### config.mk
export PLATFORM = asap7
export DESIGN_NAME = addsub_accumulator
export DESIGN_NICKNAME = d
export VERILOG_FILES = /design/src/rtl/addsub_accumulator.sv
export SDC_FILE = /design/constraint.sdc
export NUM_CORES = 1
export LEC_CHECK = 0
export BUFFER_PORTS_ARGS = -buffer_cell BUFx2_ASAP7_75t_R
export CAP_MARGIN = 40
export CORE_MARGIN = 1.2
export CORE_UTILIZATION = 56
export CORNER = TC
export DETAILED_ROUTE_END_ITERATION = 8
export PLACE_DENSITY = 0.84
export SKIP_LAST_GASP = 1
export SLEW_MARGIN = 20
export SYNTH_ARGS = -nofsm -noshare
export SYNTH_HDL_FRONTEND = slang
export SYNTH_SLANG_ARGS = --single-unit
### constraint.sdc
# times in ps, capacitances in fF
create_clock -name clk -period 1057 [get_ports clk]
set_clock_uncertainty 15 [all_clocks]
set_input_delay 317.1 -clock clk [delete_from_list [all_inputs] [get_ports clk]]
set_output_delay 317.1 -clock clk [all_outputs]
set_load 10 [all_outputs]
### src/rtl/addsub_accumulator.sv
// addsub_accumulator
// Frame-based two's-complement add/subtract accumulator. Each accepted sample
// is added to or subtracted from the running value. After LEN samples the
// block holds the frame result (value, last carry, sticky signed overflow)
// until the consumer takes it. It then clears itself and starts the next frame.
module addsub_accumulator #(
    parameter int N   = 4,
    parameter int LEN = 4
) (
    input  logic         clk,
    input  logic         rst_n,
    input  logic         clr,
    input  logic         in_valid,
    output logic         in_ready,
    input  logic [N-1:0] in_data,
    input  logic         in_sub,
    output logic         out_valid,
    input  logic         out_ready,
    output logic [N-1:0] acc_data,
    output logic         acc_carry,
    output logic         acc_ovf
);

    // The sample counter is at least one bit wide, so LEN = 1 still elaborates.
    localparam int CW = (LEN > 1) ? $clog2(LEN) : 1;

    typedef enum logic {
        ACCUM = 1'b0,
        HOLD  = 1'b1
    } state_t;

    state_t        state_q;
    state_t        state_d;
    logic [CW-1:0] cnt_q;

    logic          accept;
    logic          release_hs;
    logic          last_sample;
    logic [N-1:0]  operand;
    logic [N:0]    sum;
    logic [N-1:0]  low_sum;
    logic          ovf_now;

    // The handshake flags depend only on the state register. This keeps
    // out_ready from reaching in_ready through combinational logic.
    assign in_ready    = (state_q == ACCUM);
    assign out_valid   = (state_q == HOLD);
    assign accept      = in_valid && in_ready;
    assign release_hs  = out_valid && out_ready;
    assign last_sample = (cnt_q == CW'(LEN - 1));

    // Subtraction is done as acc + ~in_data + 1, so a carry-out of 1 means no borrow.
    assign operand = in_data ^ {N{in_sub}};
    assign sum     = {1'b0, acc_data} + {1'b0, operand} + {{N{1'b0}}, in_sub};

    // Signed overflow is the carry into the MSB XOR the carry out of the MSB.
    // The carry into the MSB comes from the sum of the lower N-1 bits.
    assign low_sum = {1'b0, acc_data[N-2:0]} + {1'b0, operand[N-2:0]}
                   + {{(N-1){1'b0}}, in_sub};
    assign ovf_now = low_sum[N-1] ^ sum[N];

    // State register; reset abandons any partial or pending frame.
    always_ff @(posedge clk or negedge rst_n) begin
        if (!rst_n) begin
            state_q <= ACCUM;
        end else begin
            state_q <= state_d;
        end
    end

    // Next state: clr wins over everything, the LEN-th accept enters HOLD,
    // and the consumer handshake leaves it.
    always_comb begin
        state_d = state_q;
        if (clr) begin
            state_d = ACCUM;
        end else begin
            case (state_q)
                ACCUM: begin
                    if (accept && last_sample) begin
                        state_d = HOLD;
                    end
                end
                HOLD: begin
                    if (out_ready) begin
                        state_d = ACCUM;
                    end
                end
                default: state_d = ACCUM;
            endcase
        end
    end

    // Datapath registers. They are cleared on clr or on the result handshake
    // and update only on an accepted sample. The sample counter wraps to 0 on
    // the frame's last accept.
    always_ff @(posedge clk or negedge rst_n) begin
        if (!rst_n) begin
            acc_data  <= '0;
            acc_carry <= 1'b0;
            acc_ovf   <= 1'b0;
            cnt_q     <= '0;
        end else if (clr || release_hs) begin
            acc_data  <= '0;
            acc_carry <= 1'b0;
            acc_ovf   <= 1'b0;
            cnt_q     <= '0;
        end else if (accept) begin
            acc_data  <= sum[N-1:0];
            acc_carry <= sum[N];
            acc_ovf   <= acc_ovf | ovf_now;
            cnt_q     <= last_sample ? '0 : cnt_q + CW'(1);
        end
    end

endmodule

==> out/qor.yml, run 1 <==
timing:
  fmaxAchievable_ghz: 1.765
  tightest_slew_ps: 117.4
  slew_headroom: 0.6331
  rsz0062_at_grt: "no"
  final.setup.tns_ps: 0
  layout_min_cycle_time_ps: 566.5
  fin_crit_sh: 0.5359
  final_max_slew_viol_count: 0
  finalSetupViolCount: 0
  finalHoldViolations: 0
synthesis:
  synth_warnings: 1
  synth_area_um2: 9.215
  syn_area_per_cell_um2: 0.1396
  syn_inst: 66
  yosysTopAreaCellShare: 0.3703
  async_reset_ff_frac: 1.000
  synth.distinct_cells: 27
  synth.largest_area_cell: "DFFASRHQNx1"
  synthFlopType: "DFFASRHQNx1"
  synth-seq-cells: 9
  seq_area_frac_synth: 0.3703
  ys_top_cells_by_area: "DFFASRHQNx1, INVx1, OAI21x1, FAx1, OR3x1"
clock_tree:
  root_buffer: "BUFx2"
  numCtsBuffers: 3
  cts_tree: "done"
  ctsResizeCount: 0
  clock_latency_ps: 40
  clock-sinks: 9
  postCtsHoldBufs: 0
  htreeDepth: 1
  cts_setup_buffers: 0
  clock_path_buffers: 2
  clk_transition_reported_paths_ps: 19
final_layout:
  num_antenna_cells: 0
  regArea_um2: 3.412
  nets: 106
  fill_cells: 82
  final_common_cell: "BUFx2"
  fin_util: 0.7828
  syn2layout_area_growth_pct: 28.32
  multiInputGateArea_um2: 5.059
  drive_gt1_frac: 0.3763
  mostFrequentLayoutCells: "BUFx2, INVx1, DFFASRHQNx1, TIEHIx1"
setup_path:
  start_kind: "primary input"
  cp_slowest_cell: "XNOR2x2"
  critPathMostFrequentCell: "FAx1"
  critPathMaxStageDelay_ps: 48
  crit_type: "primary input to flop"
  worst_ep_arrival_time_ps: 571
  cp_cell_sequence: "BUFx2 > XOR2x2 > FAx1 > INVx1 > FAx1 > XNOR2x2 > OR3x1 > OAI21x1"
  crit_fanout: 8
  worstPathRequired_ps: 1062
  endpoint_kind: "flop"
job:
  drv_cap: 0
floorplan:
  start_util: 0.6101
  die_w_um: 6.456
  die_h_um: 6.456
  row_count: 14
  core_um2: 15.10
  pin_count: 18
  dieArea_um2: 41.68
detailed_routing:
  drc: 0
  routed_wl_um: 150
  wl_per_cell_um: 1.240
  vias_per_cell: 5.405
  final_antenna_net_count: 0
  drt_pass1_iterations: 2
  num_vias: 654
  drt_iter0_drc: 19
power_and_ir_drop:
  total_power_mw: 0.03437
  powerDensity_mw_per_mm2: 2906
  p_leak_nw: 7.564
  max-vdd-ir-drop_mv: 1.141
placed_design:
  gp_congestion: 0.4741
  portBuffers: 17
  hpwl_um: 126.6
hold_path:
  hold_path.class: "flop to flop"
grt:
  track_usage: 0.04922
  grt_pass1_wl_um: 268
  first_global_vias: 645
  overflow: 0
  grt_max_degree: 14
run_status:
  status: "finished, final reports clean"
kinds of logic after synthesis:
group           count (synthesis)  synth area share
compound gates                 16            0.2120
xor+xnor                        5           0.09019
fa+ha+maj                       3           0.05854
buf+inv                        13           0.07595
flops                           9            0.3703
other cells                     1          0.004747
simple gates                   19            0.1883
critical path: cells and delay by family:
kind            cells  cell delay (ps)
xor+xnor            2               84
fa+ha+maj           2               75
compound gates      1                9
buf+inv             2               51
simple gates        1               33
where the power goes:
group          internal, mW  switching [mW]  leakage [nW]  total [mW]
Sequential          0.00825         0.00101          1.39     0.00927
Combinational       0.00552         0.00883          5.67      0.0144
Clock               0.00684         0.00390         0.512      0.0107
Total                0.0206          0.0137          7.56      0.0344
path summary, 6_finish.rpt:
kind	depth (start not counted)	slack [ps]	end	start
setup / recovery	8	491	acc_data[3]$_DFFE_PN0P_	in_sub
hold / removal	1	49	acc_data[3]$_DFFE_PN0P_	acc_data[3]$_DFFE_PN0P_
setup reg to reg	9	702	acc_data[3]$_DFFE_PN0P_	acc_data[0]$_DFFE_PN0P_
hold reg to reg	1	49	acc_data[3]$_DFFE_PN0P_	acc_data[3]$_DFFE_PN0P_
max in group asynchronous	1	755	acc_ovf$_DFFE_PN0P_	rst_n
min in group asynchronous	1	256	cnt_q[0]$_DFFE_PN0P_	rst_n
registers in the layout, indices dropped and copies added, names as in the netlist:
register and count:
acc_carry 1, acc_data 4, acc_ovf 1, cnt_q 2
out_valid 1
layout make-up:
class	instances	share of cell area
clock buffer	4	0.03576
inverter	11	0.04069
tie	9	0.03329
tap	28	0.06905
multi-input combinational	43	0.4279
timing repair buffer	17	0.1048
sequential	9	0.2885
synth_stat cells, types with 2 or more instances:
cell type    number
INVx1            11
DFFASRHQNx1       9
OAI21x1           4
OR3x1             4
AND2x2            3
AND3x1            3
AO21x1            3
NAND2x1           3
NOR2x1            3
AOI21x1           2
FAx1              2
OA211x2           2
OR2x2             2
XOR2x2            2
routing by layer:
layer	part of all wire	routed length, µm	global-route usage
M2	0.35	52	0.1018
M4	0.10	15	0.02398
M7	0	0	0
M6	0	0	0
M5	0.053	8	0.02256
M3	0.49	73	0.09425
metrics by stage:
stage	setup WS (ps)	hold slack [ps]	area [µm²]	cells
2_1_floorplan	463.6	44.89	9.564	74
6_report	490.5	48.74	11.82	121
3_5_place_dp	443.0	49.10	11.40	117
3_3_place_gp	447.0	48.18	11.40	117
5_1_grt	483.0	51.35	11.82	121
4_1_cts	490.9	48.29	11.82	121
No activity file was read; power rests on OpenSTA's default activity.
==> run 2, diff against run 1 <==
--- a/config.mk
+++ b/config.mk
@@ -5,13 +5,14 @@
 export SDC_FILE = /design/constraint.sdc
 export NUM_CORES = 1
 export LEC_CHECK = 0
+export ABC_AREA = 1
 export BUFFER_PORTS_ARGS = -buffer_cell BUFx2_ASAP7_75t_R
 export CAP_MARGIN = 40
 export CORE_MARGIN = 1.2
-export CORE_UTILIZATION = 56
+export CORE_UTILIZATION = 51
 export CORNER = TC
 export DETAILED_ROUTE_END_ITERATION = 8
-export PLACE_DENSITY = 0.84
+export PLACE_DENSITY = 0.78
 export SKIP_LAST_GASP = 1
 export SLEW_MARGIN = 20
 export SYNTH_ARGS = -nofsm -noshare
==> constraint.sdc (replaced) <==
# times in ps, capacitances in fF
create_clock -name clk -period 530 [get_ports clk]
set_clock_uncertainty 15 [all_clocks]
set_input_delay 159 -clock clk [delete_from_list [all_inputs] [get_ports clk]]
set_output_delay 159 -clock clk [all_outputs]
set_load 10 [all_outputs]
==> out/qor.yml, run 2 <==
final_layout:
  reg_top3: "acc_data x4, cnt_q x2"  # unchanged
  nets: 106  # unchanged
  drive_gt1_frac: 0.3333  # was 0.3763
  final_area_um2: 11.27  # was 11.82 µm²
  num_antenna_cells: 0  # unchanged
  mostFrequentLayoutCells: "BUFx2, INVx1, DFFASRHQNx1, TIEHIx1, AO21x1"  # was BUFx2, INVx1, DFFASRHQNx1, TIEHIx1
  regMostFlops: "acc_data"  # unchanged
  final_common_cell: "BUFx2"  # unchanged
  largest_reg_flops: 4  # unchanged
  syn2layout_area_growth_pct: 31.46  # was 28.32%
detailed_routing:
  wl_per_cell_um: 1.240  # unchanged
  drt_pass1_iterations: 2  # unchanged
  drc: 0  # unchanged
  final_antenna_net_count: 0  # unchanged
  routed_wl_um: 150  # unchanged
  drt_iter0_drc: 6  # was 19
  num_vias: 622  # was 654
  vias_per_cell: 5.140  # was 5.405
clock_tree:
  clock-sinks: 9  # unchanged
  numCtsBuffers: 3  # unchanged
  clock_latency_ps: 39  # was 40 ps
  root_buffer: "BUFx2"  # unchanged
  htreeDepth: 1  # unchanged
  clk_transition_reported_paths_ps: 18  # was 19 ps
  cts_tree: "done"  # unchanged
  cts_setup_buffers: 0  # unchanged
  clock_path_buffers: 2  # unchanged
  ctsResizeCount: 0  # unchanged
  postCtsHoldBufs: 0  # unchanged
grt:
  overflow: 0  # unchanged
  grt_pass1_wl_um: 260  # was 268 µm
  grt_max_degree: 10  # was 14
  track_usage: 0.04929  # was 0.04922
  first_global_vias: 602  # was 645
setup_path:
  regToRegSetupSlack_ps: 210  # was 702 ps
  worst_ep_arrival_time_ps: 407  # was 571 ps
  crit_type: "primary input to flop"  # unchanged
  timing.critical_path.to: "acc_data[2]$_DFFE_PN0P_"  # was acc_data[3]$_DFFE_PN0P_
  endpoint_kind: "flop"  # unchanged
  r2r-start: "acc_data[0]$_DFFE_PN0P_"  # unchanged
  worstPathRequired_ps: 534  # was 1062 ps
  rr_worst_depth: 7  # was 9
  cp-startpoint: "in_data[0]"  # was in_sub
  start_kind: "primary input"  # unchanged
  crit_fanout: 3  # was 8
  r2r_end: "acc_data[2]$_DFFE_PN0P_"  # was acc_data[3]$_DFFE_PN0P_
floorplan:
  core_um2: 15.31  # was 15.10 µm²
  start_util: 0.5600  # was 0.6101
  row_count: 14  # unchanged
  pin_count: 18  # unchanged
  die_w_um: 6.499  # was 6.456 µm
  die_h_um: 6.499  # was 6.456 µm
  dieArea_um2: 42.24  # was 41.68 µm²
placed_design:
  hpwl_um: 122.6  # was 126.6 µm
  portBuffers: 17  # unchanged
  gp_congestion: 0.4761  # was 0.4741
  placed_area_um2: 10.98  # was 11.40 µm²
synthesis:
  yosys.cell_count.top_type: "INVx1"  # unchanged
  synth-simple-area-share: 0.1633  # was 0.1883
  synthFlopType: "DFFASRHQNx1"  # unchanged
  syn_area_per_cell_um2: 0.1340  # was 0.1396 µm²
  synth_area_um2: 8.573  # was 9.215 µm²
  synthAdderAreaFrac: 0.04762  # was 0.05854
  syn_inst: 64  # was 66
  yosysTopAreaCellShare: 0.3980  # was 0.3703
  synth_xor_area_frac: 0.1173  # was 0.09019
  synth_warnings: 1  # unchanged
  synth.largest_area_cell: "DFFASRHQNx1"  # unchanged
  synth_comb_area_leader: "compound AO/OA/AOI/OAI gates"  # unchanged
  ys_top_cells_by_area: "DFFASRHQNx1, INVx1, AO21x1, XOR2x2, AOI21x1"  # was DFFASRHQNx1, INVx1, OAI21x1, FAx1, OR3x1
  seq_area_frac_synth: 0.3980  # was 0.3703
  synth_common_cells: "INVx1, DFFASRHQNx1, AO21x1"  # was INVx1, DFFASRHQNx1, OAI21x1, OR3x1
  async_reset_ff_frac: 1.000  # unchanged
  synth_compound_area_frac: 0.1854  # was 0.2120
  synth.distinct_cells: 20  # was 27
  synth-seq-cells: 9  # unchanged
hold_path:
  hold_path.class: "flop to flop"  # unchanged
timing:
  fin_crit_sh: 0.7601
  tightest_slew_ps: 76.64  # was 117.4 ps
  slew_headroom: 0.7605  # was 0.6331
  finalSetupViolCount: 0  # unchanged
  rsz0062_at_grt: "no"  # unchanged
  finalHoldViolations: 0  # unchanged
  fmaxAchievable_ghz: 2.482
  final.setup.tns_ps: 0  # unchanged
  layout_min_cycle_time_ps: 402.9
  final_max_slew_viol_count: 0  # unchanged
power_and_ir_drop:
  powerDensity_mw_per_mm2: 5394  # was 2906 mW/mm²
  max-vdd-ir-drop_mv: 1.163  # was 1.141 mV
  total_power_mw: 0.06079  # was 0.03437 mW
  p_leak_nw: 7.089  # was 7.564 nW
run_status:
  status: "finished, final reports clean"  # unchanged
job:
  drv_cap: 0  # unchanged
-- run 2: layout make-up --
type	instances	area [µm²]
inverters	15	0.7144
tie cells	9	0.3937
fillers	90	4.039
multi-input cells	39	4.403
well taps	28	0.8165
clock buffers	4	0.2916
flip-flops and latches	9	3.412
repair buffers	17	1.239
-- run 2: cells by family after synthesis --
family	after synthesis
simple gates	16
flops	9
other cells	1
xor+xnor	6
fa+ha+maj	2
buf+inv	15
compound gates	15
-- run 2: power by group --
group | total (mW) | internal (mW) | switching, mW | leakage (nW)
clock | 0.0146 | 0.00762 | 0.00694 | 0.273
sequential | 0.0179 | 0.0164 | 0.00158 | 1.38
combinational | 0.0283 | 0.0101 | 0.0181 | 5.44
-- run 2: how the worst min path moves through the flow --
stage                                  from                       to  slack, ps  depth (start not counted)
finish              acc_data[1]$_DFFE_PN0P_  acc_data[1]$_DFFE_PN0P_         43                          1
global placement    acc_data[1]$_DFFE_PN0P_  acc_data[1]$_DFFE_PN0P_         43                          1
detailed placement  acc_data[1]$_DFFE_PN0P_  acc_data[1]$_DFFE_PN0P_         44                          1
global route        acc_data[1]$_DFFE_PN0P_  acc_data[1]$_DFFE_PN0P_         46                          1
CTS                 acc_data[1]$_DFFE_PN0P_  acc_data[1]$_DFFE_PN0P_         43                          1
floorplan           acc_data[1]$_DFFE_PN0P_  acc_data[1]$_DFFE_PN0P_         41                          1
-- run 2: layer usage --
layer	track usage	wire, µm	up-vias
M2	0.1052	57	331
M4	0.01898	12	11
M1	-	-	236
M5	0.02974	8	0
M6	0	0	0
M7	0	0	-
M3	0.08973	71	44
-- run 2: worst max-delay path, cell delays in order --
cell     delay (ps)
BUFx2            17
INVx1            12
NOR2x1           14
AO21x1           28
FAx1             38
INVx1            25
FAx1             72
AO21x1           29
AOI21x1          12
-- run 2: per-stage QoR --
step,hold slack [ps],util,setup slack [ps],std cells
2_1_floorplan,41.02,-,107.8,72
3_3_place_gp,42.72,0.7171,84.19,117
3_5_place_dp,43.63,0.7171,78.01,117
4_1_cts,42.98,0.7362,124.1,121
5_1_grt,45.69,0.7362,113.8,121
6_report,42.60,0.7362,127.1,121
==> run 3, diff against run 2 <==
==> constraint.sdc (replaced) <==
# times in ps, capacitances in fF
create_clock -name clk -period 390 [get_ports clk]
set_clock_uncertainty 15 [all_clocks]
set_input_delay 117 -clock clk [delete_from_list [all_inputs] [get_ports clk]]
set_output_delay 117 -clock clk [all_outputs]
set_load 10 [all_outputs]
==> out/qor.yml, run 3 (synthesis results as in run 2) <==
final_layout:
  nets: 108  # was 106
  regMostFlops: "acc_data"  # unchanged
  drive_gt1_frac: 0.3474  # was 0.3333
  num_antenna_cells: 0  # unchanged
  syn2layout_area_growth_pct: 33.50  # was 31.46%
  mostFrequentLayoutCells: "BUFx2, INVx1, DFFASRHQNx1, TIEHIx1, AO21x1"  # unchanged
  reg_top3: "acc_data x4, cnt_q x2"  # unchanged
  largest_reg_flops: 4  # unchanged
  final_common_cell: "BUFx2"  # unchanged
power_and_ir_drop:
  max-vdd-ir-drop_mv: 1.638  # was 1.163 mV
  power.switching_mw: 0.03616  # was 0.02665 mW
  pwr-share-seq: 0.291  # was 0.295
  powerDensity_mw_per_mm2: 7310  # was 5394 mW/mm²
  clkPwrFrac: 0.233  # was 0.240
  swShare: 0.4321  # was 0.4385
  pwr-share-comb: 0.476  # was 0.465
  total_power_mw: 0.08367  # was 0.06079 mW
  p_leak_nw: 7.346  # was 7.089 nW
  p_int_mw: 0.04750  # was 0.03413 mW
floorplan:
  row_count: 14  # unchanged
  start_util: 0.5600  # unchanged
  pin_count: 18  # unchanged
  die_w_um: 6.499  # unchanged
  core_um2: 15.31  # unchanged
  die_h_um: 6.499  # unchanged
  dieArea_um2: 42.24  # unchanged
grt:
  first_global_vias: 641  # was 602
  overflow: 0  # unchanged
  grt_max_degree: 10  # unchanged
  grt_pass1_wl_um: 269  # was 260 µm
  busiest_layer: "M2"  # unchanged
  track_usage: 0.05153  # was 0.04929
  grt_use_m3: 0.09202  # was 0.08973
  grt_util_m4: 0.01998  # was 0.01898
  grtUsagem2: 0.1148  # was 0.1052
clock_tree:
  ctsResizeCount: 0  # unchanged
  clock_path_buffers: 2  # unchanged
  htreeDepth: 1  # unchanged
  cts_tree: "done"  # unchanged
  clock-sinks: 9  # unchanged
  root_buffer: "BUFx2"  # unchanged
  clk_transition_reported_paths_ps: 17  # was 18 ps
  numCtsBuffers: 3  # unchanged
  postCtsHoldBufs: 0  # unchanged
  cts_setup_buffers: 0  # unchanged
  clock_latency_ps: 38  # was 39 ps
setup_path:
  timing.critical_path.to: "acc_data[2]$_DFFE_PN0P_"  # unchanged
  rr_worst_depth: 7  # unchanged
  crit_fanout: 2  # was 3
  crit_type: "primary input to flop"  # unchanged
  worst_ep_arrival_time_ps: 341  # was 407 ps
  start_kind: "primary input"  # unchanged
  regToRegSetupSlack_ps: 97  # was 210 ps
  cp-startpoint: "in_data[0]"  # unchanged
  r2r_end: "acc_data[2]$_DFFE_PN0P_"  # unchanged
  r2r-start: "acc_data[0]$_DFFE_PN0P_"  # unchanged
  endpoint_kind: "flop"  # unchanged
  worstPathRequired_ps: 394  # was 534 ps
timing:
  fmaxAchievable_ghz: 2.972
  finalSetupViolCount: 0  # unchanged
  slew_headroom: 0.8034  # was 0.7605
  final.setup.tns_ps: 0  # unchanged
  layout_min_cycle_time_ps: 336.5
  final_max_slew_viol_count: 0  # unchanged
  finalHoldViolations: 0  # unchanged
  tightest_slew_ps: 62.93  # was 76.64 ps
  fin_crit_sh: 0.8628
  rsz0062_at_grt: "no"  # unchanged
detailed_routing:
  final_antenna_net_count: 0  # unchanged
  drt_iter0_drc: 4  # was 6
  drt_pass1_iterations: 2  # unchanged
  vias_per_cell: 5.000  # was 5.140
  drc: 0  # unchanged
  num_vias: 615  # was 622
  routed_wl_um: 149  # was 150 µm
  wl_per_cell_um: 1.211  # was 1.240 µm
run_status:
  status: "finished, final reports clean"  # unchanged
placed_design:
  gp_congestion: 0.4765  # was 0.4761
  portBuffers: 17  # unchanged
  hpwl_um: 128.8  # was 122.6 µm
hold_path:
  hold_path.class: "flop to flop"  # unchanged
job:
  drv_cap: 0  # unchanged
run 3: power groups by stage:
stage / Sequential [mW] / Clock [mW] / Combinational [mW]
after floorplan: 0.0248 / 0 / 0.0314
after global placement: 0.0248 / 0 / 0.0395
after detailed placement: 0.0249 / 0 / 0.0398
after CTS: 0.0244 / 0.0196 / 0.0400
after global routing: 0.0246 / 0.0205 / 0.0420
final: 0.0244 / 0.0195 / 0.0398
run 3: cell type report:
class | instances | area [µm²]
multi-input combinational | 39 | 4.403
fill | 102 | 3.864
sequential | 9 | 3.412
timing repair buffer | 19 | 1.414
tap | 28 | 0.8165
inverter | 15 | 0.7144
tie | 9 | 0.3937
clock buffer | 4 | 0.2916
run 3: per-stage QoR:
step | hold WS (ps) | setup WS [ps] | instances | cell area (µm²) | util
floorplan | 41.02 | 9.769 | 72 | 8.923 | -
global placement | 42.71 | 12.89 | 119 | 11.15 | 0.7286
detailed placement | 43.38 | 5.336 | 119 | 11.15 | 0.7286
CTS | 42.74 | 50.82 | 123 | 11.45 | 0.7476
global route | 44.45 | 37.12 | 123 | 11.45 | 0.7476
finish | 41.79 | 53.49 | 123 | 11.45 | 0.7476
run 3: how the worst min path moves through the flow:
stage                                        from                 endpoint  slack, ps  cells past startpoint
after floorplan           acc_data[1]$_DFFE_PN0P_  acc_data[1]$_DFFE_PN0P_         41                      1
after global placement    acc_data[1]$_DFFE_PN0P_  acc_data[1]$_DFFE_PN0P_         43                      1
after detailed placement  acc_data[1]$_DFFE_PN0P_  acc_data[1]$_DFFE_PN0P_         43                      1
after CTS                 acc_data[1]$_DFFE_PN0P_  acc_data[1]$_DFFE_PN0P_         43                      1
after global routing      acc_data[1]$_DFFE_PN0P_  acc_data[1]$_DFFE_PN0P_         44                      1
final                     acc_data[1]$_DFFE_PN0P_  acc_data[1]$_DFFE_PN0P_         42                      1
run 3: metal layers:
layer / part of all wire / wire length, µm
M5: 0.054 / 8
M2: 0.40 / 59
M7: 0 / 0
M6: 0 / 0
M4: 0.094 / 14
M3: 0.45 / 67
run 3: critical path: stages:
cell     delay (ps)
BUFx2            17
INVx1            12
NOR2x1           14
AO21x1           28
FAx1             29
INVx1            22
FAx1             59
AO21x1           29
AOI21x1          13
